--- config.mk ---
export PLATFORM = ihp-sg13g2
export DESIGN_NAME = rr_output_arbiter
export DESIGN_NICKNAME = d
export VERILOG_FILES = /design/src/rtl/rr_output_arbiter.sv
export SDC_FILE = /design/constraint.sdc
export NUM_CORES = 1
export LEC_CHECK = 0
export ABC_CLOCK_PERIOD_IN_PS = 1600
export BUFFER_PORTS_ARGS = -buffer_cell sg13g2_buf_1
export CAP_MARGIN = 20
export CORE_AREA = 25 25 88 91
export CTS_BUF_LIST = sg13g2_buf_8
export CTS_CLUSTER_DIAMETER = 200
export DETAILED_ROUTE_END_ITERATION = 10
export DIE_AREA = 0 0 113 116
export PLACE_DENSITY_LB_ADDON = 0.1
export RECOVER_POWER = 50
export REMOVE_ABC_BUFFERS = 1
export SYNTH_ARGS = -nofsm -noshare
export SYNTH_HDL_FRONTEND = slang
export SYNTH_SLANG_ARGS = --single-unit
--- constraint.sdc ---
create_clock -name clk -period 1.6 [get_ports clk]
set_input_delay 0.08 -clock clk [delete_from_list [all_inputs] [get_ports clk]]
set_output_delay 0.08 -clock clk [all_outputs]
set_load 0.03 [all_outputs]
--- src/rtl/rr_output_arbiter.sv ---
// Round-robin wormhole arbiter for one router output port: picks one of N inputs,
// holds the one-hot crossbar select for the whole packet, then rotates priority.
module rr_output_arbiter #(
  parameter int N    = 5,
  parameter int IDXW = 3
) (
  input  logic            clk,
  input  logic            rst,
  input  logic [N-1:0]    req,
  input  logic [N-1:0]    tail,
  input  logic            out_ready,
  output logic [N-1:0]    grant,
  output logic [IDXW-1:0] grant_idx,
  output logic            busy,
  output logic            xfer
);

  typedef enum logic {IDLE, BUSY} state_t;

  state_t          state, state_nxt;
  logic [N-1:0]    grant_nxt;
  logic [IDXW-1:0] idx_nxt, ptr, ptr_nxt, pick;
  logic            found;

  assign busy = (state == BUSY);
  assign xfer = busy & req[grant_idx] & out_ready;

  // Rotating search: first requester at or after ptr, wrapping modulo N.
  always_comb begin
    // NOTE: every comb output gets a default first so no path can infer a latch.
    pick  = '0;
    found = 1'b0;
    for (int k = 0; k < N; k++) begin
      int idx;
      idx = int'(ptr) + k;
      if (idx >= N) idx = idx - N;
      if (!found && req[idx]) begin
        found = 1'b1;
        pick  = IDXW'(idx);
      end
    end
  end

  always_comb begin
    state_nxt = state;
    grant_nxt = grant;
    idx_nxt   = grant_idx;
    ptr_nxt   = ptr;
    case (state)
      IDLE: begin
        if (found) begin
          state_nxt = BUSY;
          grant_nxt = N'(1) << pick;
          idx_nxt   = pick;
        end
      end
      BUSY: begin
        // Release only on an accepted tail flit from the owning input.
        if (xfer && tail[grant_idx]) begin
          state_nxt = IDLE;
          grant_nxt = '0;
          idx_nxt   = '0;
          ptr_nxt   = (grant_idx == IDXW'(N - 1)) ? '0 : grant_idx + 1'b1;
        end
      end
      default: begin
        state_nxt = IDLE;
        grant_nxt = '0;
        idx_nxt   = '0;
      end
    endcase
  end

  // NOTE: sequential state uses non-blocking assignments so all flops update together.
  always_ff @(posedge clk or negedge rst) begin
    if (!rst) begin
      state     <= IDLE;
      grant     <= '0;
      grant_idx <= '0;
      ptr       <= '0;
    end else begin
      state     <= state_nxt;
      grant     <= grant_nxt;
      grant_idx <= idx_nxt;
      ptr       <= ptr_nxt;
    end
  end

endmodule

==> qor.csv, run 1 <==
metric,value,unit
sw_frac_of_total,42.1,%
p_leak,92.1,nW
nets,258,
yosysTopAreaCell,dfrbpq_1,
gp_routability_congestion,0.562,
cts.sinks,11,
r2r_slack,-0.02,ns
skew,0.00210,ns
cts_tree,done,
coreArea,4010,um2
netlist_area,2240,um2
finalHoldViolCount,0,
wl_metal3,2.35,mm
syn_to_final_growth,25.1,%
ys_seq_elements,11,
placed_area,2490,um2
ios,23,
critPathKind,reg2reg,
clkPwrFrac,7.9,%
drt_pass1_iterations,4,
finalSetupViolations,1,
cts_buffer_depth,2,
dp_cells,217,
reg2reg_to,grant[0]$_DFFE_PN0P_,
r2r_start,ptr[0]$_DFFE_PN0P_,
wl,5.73,mm
root_buffer,buf_8,
min_period,1.62,ns
critPathRequiredTime,1.59,ns
syn_area_per_cell,12.6,um2
metal4_length,589,um
drive_gt1_share,10.7,%
synth_common_cells,"o21ai_1 (26), a21oi_1 (14), nand2b_1 (14), nand2_1 (12), nor2b_1 (12)",
power_density,922,nW/um2
clkSlewWorstSetupHoldPaths,0.03,ns
yosys.cell_count.top_type,o21ai_1,
drc,0,
rows,17,
final_cells,244,
hold_ws,0.187,ns
dp_hpwl,4.39,mm
viasPerCell,6.45,
design_area,2810,um2
die_h,116,um
antenna_cells,0,
power_frac_comb,68.6,%
cp-end-kind,flip-flop,
yosysSeqAreaShare,24.0,%
reg2reg_depth,11,
start_util,56.0,%
die-area,13100,um2
grt_max_degree,9,
crit_start,ptr[0]$_DFFE_PN0P_,
internal-power,1.50,mW
setup.worst_path.start_class,flip-flop,
synth_flop_cell,dfrbpq_1,
drv_fanout,0,
cp.arrival,1.61,ns
vdd_drop_max,12.4,mV
clock_latency,0.12,ns
status,finished with violations,
timing.final.max_slew_violations,0,
die_w,113,um
track_usage,5.57,%
cts_buffers,3,
wl_metal2,2.79,mm
relSlewSlack,88.8,%
drtAntennaViolNets,0,
nWellTaps,0,
hold_class,in2async,
layout_setup_ws,-0.0223,ns
vias,1574,
setup-tns-final,-0.0223,ns
drt_iter0_markers,147,
p_sw,1.09,mW
port_buffers,22,
path_max_fanout,7,
syn_inst,178,
max_cap_viol_count,0,
cp-endpoint,grant[0]$_DFFE_PN0P_,
synth_top_area_share,24.0,%
gr-total-overflow,0,
yosys.cell_types.count,26,
grt_pass1_wl,8.45,mm
violations,negative setup slack,
drt-wirelength-per-cell,23.5,um
ctsHtreeMaxLevel,1,
antenna_found_initial,0,
grt_pass1_vias,1371,
rsz0062_at_grt,yes,
worst_pin_slew,0.281,ns
yosysWarnings,1,
synth_area_leaders,"dfrbpq_1 (24%), o21ai_1 (11%), a21oi_1 (5.7%), nand2b_1 (5.7%), mux4_1 (5.1%)",
p_seq_share,23.5,%
period_share,101,%
max_freq,0.616,GHz
## layer usage
layer	GRT usage [%]	up-vias	part of all wire [%]
Metal4	0.563	0	10
Metal5	0	-	0
Metal2	14.7	709	49
Metal1	-	777	-
Metal3	7.81	88	41
## power groups by stage
stage | logic, mW | clock network (mW) | registers (mW)
after CTS | 1.57 | 0.205 | 0.606
final | 1.78 | 0.205 | 0.608
after floorplan | 0.896 | 0 | 0.694
after global routing | 1.95 | 0.218 | 0.622
after global placement | 1.46 | 0 | 0.598
after detailed placement | 1.49 | 0 | 0.601
## worst max-delay path, stage by stage (launching register included)
cell	delay, ns
dfrbpq_2	0.22
buf_1	0.10
buf_2	0.08
nor2_1	0.05
nand2b_1	0.13
mux4_1	0.22
o21ai_1	0.13
a21oi_1	0.09
a221oi_1	0.15
buf_2	0.13
nand3_1	0.07
o21ai_1	0.11
## sequential cells by signal, indices dropped and copies added (netlist names)
register and cells:
busy 1, grant 5, ptr 3, grant_idx 2
## cells by family (layout without fill, tap and decap cells)
logic type / after synthesis / in the layout / synth area share [%]
buffers and inverters: 21 / 87 / 9.46
and+or+nand+nor: 82 / 82 / 32.7
AOI/OAI and AO/OA: 55 / 55 / 24.2
xor gates and xnor gates: 2 / 2 / 1.29
DFF: 11 / 11 / 24.0
muxes: 7 / 7 / 8.33
## cell usage in the layout, fill, tap and decap left out, drive strengths merged, types with 7 or more instances in the layout
master and count:
a21oi 14, nor2 11, o21ai 26, a22oi 8, buf 78, nand3 9, nand2b 14, nand2 12
nor3 7, inv 9, nor2b 12, dfrbpq 11
## worst min-delay path by stage
stage,endpoint,slack [ns],depth (start not counted)
6_report,grant[0]$_DFFE_PN0P_,0.19,1
3_3_place_gp,grant[1]$_DFFE_PN0P_,0.29,2
4_1_cts,grant[0]$_DFFE_PN0P_,0.18,1
5_1_grt,grant[0]$_DFFE_PN0P_,0.20,1
2_1_floorplan,busy$_DFF_PN0_,0.18,0
3_5_place_dp,grant[2]$_DFFE_PN0P_,0.30,2
## per-stage QoR
step	total power, mW	utilization (%)	setup WS (ns)
finish	2.59	70.0	-0.0223
global route	2.79	70.0	-0.124
CTS	2.38	65.5	0.0292
detailed placement	2.10	62.2	-0.0526
global placement	2.06	62.2	-0.00421
floorplan	1.59	-	-0.114
## what timing repair did
action,CTS,global route
setup buffers,6,17
resized for setup,4,13
pin swaps,1,11
endpoints found under the setup margin,5,7
hold buffers,0,0
## area by class of cell
cell class / instances / area [um2]
clock buffers: 3 / 70.8
clock inverters: 1 / 5.44
fillers: 204 / 1200
inverters: 8 / 45.4
multi-input cells: 146 / 1540
flip-flops and latches: 11 / 544
repair buffers: 75 / 606
Note: power is estimated with default switching activity, not from simulation.
==> run 2, diff against run 1 <==
CORE_AREA = not set   (was 25 25 88 91)
CORE_MARGIN = 25   (was not set)
CORE_UTILIZATION = 58   (was not set)
CTS_BUF_LIST = not set   (was sg13g2_buf_8)
DIE_AREA = not set   (was 0 0 113 116)
REMOVE_ABC_BUFFERS = not set   (was 1)
==> run 2 against run 1 <==
Net effect: the flow now finishes without violations; setup slack gained 0.036 ns; wire length is 1.1% higher; die area decreased by 4.0%; sequential share of layout area up 0.29 points; critical path depth decreased by 1; non-clock buffer count shrank 7; global-route usage rose by 0.57 points; clock power fell by 54%; clock skew grew 0.00066 ns; register-to-register slack better by 0.04 ns; first-iteration DRC count is 11% higher; critical endpoint unchanged.
==> qor.csv, run 2 (synthesis gave the netlist of run 1 again) <==
metric,value,unit,change
status,completed,,
cts_buffer_depth,2,,unchanged
gp_routability_congestion,0.514,,-8.6%
final_util,74.2,%,+4.2 points
grt_max_degree,9,,unchanged
clock_latency,0.16,ns,+0.04 ns
port_buffers,22,,unchanged
use_metal3,9.71,%,+1.9 points
antenna_found_initial,0,,unchanged
cts_tree,done,,
reg2reg_depth,10,,-1
layout_setup_ws,0.0133,ns,+0.0356 ns
clkSlewWorstSetupHoldPaths,0.06,ns,+0.03 ns
ios,23,,unchanged
largest_register_ffs,5,,unchanged
final_common_cell,buf_1,,
min_period,1.59,ns,-0.0356 ns
p_leak,72.9,nW,-21%
rows,16,,-1
max_freq,0.630,GHz,+2.2%
power.total,2.56,mW,-1.0%
finalHoldViolCount,0,,unchanged
coreArea,3720,um2,-7.3%
cp.arrival,1.63,ns,+0.02 ns
finalSetupViolations,0,,-1
max_cap_viol_count,0,,unchanged
critPathTopFamily,simple AND/OR/NAND/NOR gates,,
die-area,12600,um2,-4.0%
grt_pass1_vias,1427,,+4.1%
gr-total-overflow,0,,unchanged
dpl_worst_slack,-0.0336,ns,+0.0189 ns
viasPerCell,6.46,,+0.14%
timing.final.max_slew_violations,0,,unchanged
layout_common_cells,"buf_1 (53), o21ai_1 (26), a21oi_1 (14)",,
relSlewSlack,90.6,%,+1.8 points
dp_cells,221,,+1.8%
vias,1531,,-2.7%
root_buffer,buf_2,,
nWellTaps,0,,unchanged
drt_pass1_iterations,4,,unchanged
hold_ws,0.136,ns,-0.0519 ns
skew,0.00276,ns,+0.000661 ns
wl,5.80,mm,+1.1%
start_util,60.4,%,+4.4 points
drtAntennaViolNets,0,,unchanged
setup-tns-final,0,ns,+0.0223 ns
antenna_cells,0,,unchanged
dp_hpwl,4.45,mm,+1.4%
drv_fanout,0,,unchanged
drt-wirelength-per-cell,24.5,um,+4.1%
largest_register,grant,,
cp_slowest_stage_delay,0.24,ns,+0.02 ns
setup.worst_path.start_class,flip-flop,,
synth_fp_nets,191,,
power_density,929,nW/um2,+0.79%
design_area,2760,um2,-1.8%
rsz0062_at_grt,yes,,
vdd_drop_max,8.00,mV,-36%
grt_busiest_layer,Metal2,,
placed_area,2510,um2,+0.58%
nets,251,,-2.7%
reg.largest.list,"grant x5, ptr x3, grant_idx x2",,
track_usage,6.15,%,+0.57 points
crit_top_cell,a22oi_1,,
drc,0,,unchanged
ctsHtreeMaxLevel,1,,unchanged
cts_buffers,3,,unchanged
critPathRequiredTime,1.64,ns,+0.05 ns
r2r_start,ptr[0]$_DFFE_PN0P_,,
worst_pin_slew,0.236,ns,-0.0450 ns
die_w,112,um,-0.70%
drive_gt1_share,14.3,%,+3.7 points
nFillCells,193,,-5.4%
hold_class,in2async,,
syn_to_final_growth,22.9,%,
cts.sinks,11,,unchanged
path_buf_inv,2,,-1
drt_iter0_markers,163,,+11%
reg2reg_to,grant[0]$_DFFE_PN0P_,,
gr-usage-metal4,0,%,-0.56 points
cp_cell_sequence,buf_8 -> or2_1 -> a22oi_1 -> a22oi_1 -> nand2b_2 -> nand3b_1 -> a221oi_1 -> buf_2 -> nand3_1 -> o21ai_1,,
grt_pass1_wl,8.91,mm,+5.5%
cp-end-kind,flip-flop,,
final_cells,237,,-2.9%
die_h,112,um,-3.3%
cp_slowest_cell,dfrbpq_2,,
metal2_usage,15.6,%,+0.90 points
period_share,99.2,%,-2.2 points
critPathKind,reg2reg,,
r2r_slack,0.01,ns,+0.04 ns
path_max_fanout,6,,-1
## run 2: cell type report
class	instances	area [um2]	area share (%)
multi-input combinational	146	1550	56.3
clock buffer	3	27.2	0.987
sequential	11	543	19.7
timing repair buffer	68	584	21.2
inverter	8	45.4	1.64
clock inverter	1	5.44	0.197
## run 2: layer usage
layer / vias up / wire length (um)
Metal2: 686 / 2890
Metal1: 759 / -
Metal4: 0 / 396
Metal5: - / 0
Metal3: 86 / 2510
## run 2: power breakdown
group	total, mW	switching, mW	internal (mW)
registers	0.590	0.0839	0.506
logic	1.88	0.977	0.901
clock network	0.0952	0.0558	0.0393
## run 2: worst max-delay path by stage
| stage | from | to | cells past startpoint |
|---|---|---|---|
| 2_1_floorplan | ptr[2]$_DFFE_PN0P_ | grant[0]$_DFFE_PN0P_ | 10 |
| 3_3_place_gp | ptr[2]$_DFFE_PN0P_ | grant[0]$_DFFE_PN0P_ | 10 |
| 3_5_place_dp | ptr[0]$_DFFE_PN0P_ | grant[4]$_DFFE_PN0P_ | 11 |
| 6_report | ptr[0]$_DFFE_PN0P_ | grant[0]$_DFFE_PN0P_ | 10 |
| 4_1_cts | ptr[0]$_DFFE_PN0P_ | grant[0]$_DFFE_PN0P_ | 11 |
| 5_1_grt | ptr[2]$_DFFE_PN0P_ | grant[0]$_DFFE_PN0P_ | 11 |
## run 2: timing repair
item,4_1_cts,5_1_grt
pin swaps,0,12
hold buffers,0,0
setup buffers,0,12
gates resized for setup,8,19
endpoints found under the setup margin,7,8
==> run 3, diff against run 2 <==
ABC_CLOCK_PERIOD_IN_PS = 1400   (was 1600)
CORE_UTILIZATION = 52   (was 58)
SETUP_SLACK_MARGIN = 0.02   (was not set)
clock period = 1.4 ns   (was 1.6 ns; I/O delays follow)
==> run 3 against run 2 <==
Net effect: the flow now finishes with violations (negative setup slack); sequential share of layout area is 1.8 points lower; cell area is 9.5% higher; count of clock-buffer cells in the layout stayed put; clock skew is 0.0015 ns lower; critical path depth is 1 higher; worst hold slack worse by 0.013 ns; setup slack worse by 0.29 ns; die area is 6.3% higher; sequential cell count stayed put; total power is 18% higher; via count is 8.6% higher; largest power group unchanged.
==> qor.csv, run 3 (synthesis gave the netlist of run 1 again) <==
metric,value,unit,change
status,finished with violations,,
violations,negative setup slack,,
final_cells,279,,+18%
p_sw,1.32,mW,+18%
grt_pass1_wl,9.70,mm,+8.8%
hold_class,in2async,,
relSlewSlack,89.9,%,-0.68 points
root_buffer,buf_2,,
period_share,120,%,+21 points
drt_iter0_markers,204,,+25%
final_util,77.0,%,+2.8 points
cts_buffer_depth,2,,unchanged
timing.final.max_slew_violations,0,,unchanged
drc,0,,unchanged
grt_pass1_vias,1637,,+15%
nWellTaps,0,,unchanged
final_common_cell,buf_1,,
drv_fanout,0,,unchanged
power_frac_comb,74.1,%,+0.8 points
drt-wirelength-per-cell,21.9,um,-11%
die_h,116,um,+3.1%
ctsHtreeMaxLevel,1,,unchanged
dp_cells,262,,+19%
clkPwrFrac,3.8,%,about the same
layout_setup_ws,-0.276,ns,-0.289 ns
grt_max_degree,9,,unchanged
hold_ws,0.123,ns,-0.0127 ns
nFillCells,194,,+0.52%
drtAntennaViolNets,0,,unchanged
reg.largest.list,"grant x5, ptr x3, grant_idx x2",,
max_freq,0.597,GHz,-5.3%
critPathRequiredTime,1.45,ns,-0.19 ns
p_seq_share,22.1,%,-0.9 points
track_usage,6.01,%,-0.13 points
nets,293,,+17%
worst_pin_slew,0.253,ns,+0.0171 ns
critPathKind,reg2reg,,
port_buffers,22,,unchanged
cts_buffers,3,,unchanged
cts.sinks,11,,unchanged
layout_common_cells,"buf_1 (93), o21ai_1 (26), buf_2 (17)",,
cts_tree,done,,
antenna_cells,0,,unchanged
sw_frac_of_total,43.5,%,-0.12 points
finalSetupViolations,8,,+8
viasPerCell,5.96,,-7.8%
synth_fp_nets,191,,unchanged
setup.worst_path.start_class,flip-flop,,
gr-total-overflow,0,,unchanged
path_max_fanout,7,,+1
ctsHoldBuffers,0,,unchanged
drt_pass1_iterations,4,,unchanged
setup-tns-final,-1.72,ns,-1.72 ns
p_leak,73.2,nW,+0.36%
largest_register_ffs,5,,unchanged
syn_to_final_growth,34.5,%,
internal-power,1.71,mW,+19%
coreArea,3920,um2,+5.5%
vias,1662,,+8.6%
drive_gt1_share,10.4,%,-4.0 points
rows,16,,unchanged
rsz0062_at_grt,yes,,
antenna_found_initial,0,,unchanged
clkSlewWorstSetupHoldPaths,0.07,ns,about the same
start_util,57.3,%,-3.1 points
ios,23,,unchanged
max_cap_viol_count,0,,unchanged
finalHoldViolCount,0,,unchanged
wl,6.10,mm,+5.3%
cp-end-kind,flip-flop,,
cp.arrival,1.72,ns,+0.09 ns
clock_latency,0.17,ns,about the same
largest_register,grant,,
vdd_drop_max,16.9,mV,+110%
power_density,1000,nW/um2,+8.1%
skew,0.00126,ns,-0.00150 ns
gp_routability_congestion,0.470,,-8.5%
dp_hpwl,4.90,mm,+10%
die-area,13400,um2,+6.3%
min_period,1.68,ns,+0.0888 ns
die_w,116,um,+3.1%
==> run 3: stage by stage <==
step	instance area (um2)	total power, mW	worst slack (ns)
2_1_floorplan	2280	2.01	-0.0276
3_3_place_gp	2810	2.57	-0.182
3_5_place_dp	2810	2.63	-0.234
4_1_cts	2940	2.87	-0.209
5_1_grt	3020	3.28	-0.453
6_report	3020	3.03	-0.276
==> run 3: worst paths after layout <==
kind                       cells after the start                  endpoint  slack (ns)                  from
max                                           11      grant[1]$_DFFE_PN0P_       -0.28    ptr[0]$_DFFE_PN0P_
min                                            1            busy$_DFF_PN0_        0.12                   rst
max reg2reg                                   11      grant[1]$_DFFE_PN0P_       -0.28    ptr[0]$_DFFE_PN0P_
min reg2reg                                    2      grant[1]$_DFFE_PN0P_        0.31  grant[1]$_DFFE_PN0P_
max in group asynchronous                      2  grant_idx[0]$_DFFE_PN0P_        0.96                   rst
min in group clk                               4      grant[4]$_DFFE_PN0P_        0.21               tail[4]
==> run 3: timing repair <==
item	in CTS	in global routing
endpoints found under the setup margin	8	8
pin swaps	10	9
setup buffers	7	8
gates resized for setup	10	8
==> run 3: worst max-delay path, stage by stage (launching register included) <==
cell and delay, ns:
dfrbpq_2 0.24, buf_1 0.14, nand2b_1 0.11, buf_1 0.09, nand2b_1 0.07, mux4_1 0.18
o21ai_1 0.14, nor3_1 0.17, a221oi_1 0.15, buf_2 0.11, nand3b_1 0.11, o21ai_1 0.05
==> run 3: power groups by stage <==
stage	sequential, mW	clock [mW]	combinational (mW)
6_report	0.671	0.115	2.25
5_1_grt	0.681	0.126	2.47
4_1_cts	0.670	0.116	2.08
3_5_place_dp	0.668	0	1.96
3_3_place_gp	0.660	0	1.91
2_1_floorplan	0.686	0	1.32
==> run 3: area by class of cell <==
| type | instances | area (um2) | area share (%) |
|---|---|---|---|
| inverters | 8 | 45.4 | 1.50 |
| clock buffers | 3 | 27.2 | 0.901 |
| multi-input cells | 146 | 1530 | 50.6 |
| clock inverters | 1 | 5.44 | 0.180 |
| repair buffers | 110 | 873 | 28.9 |
| flip-flops and latches | 11 | 541 | 17.9 |
==> run 3: per-layer routing <==
layer	global-route usage (%)	routed length (um)
Metal4	0	282
Metal5	0	11
Metal2	15.0	3150
Metal3	9.65	2660
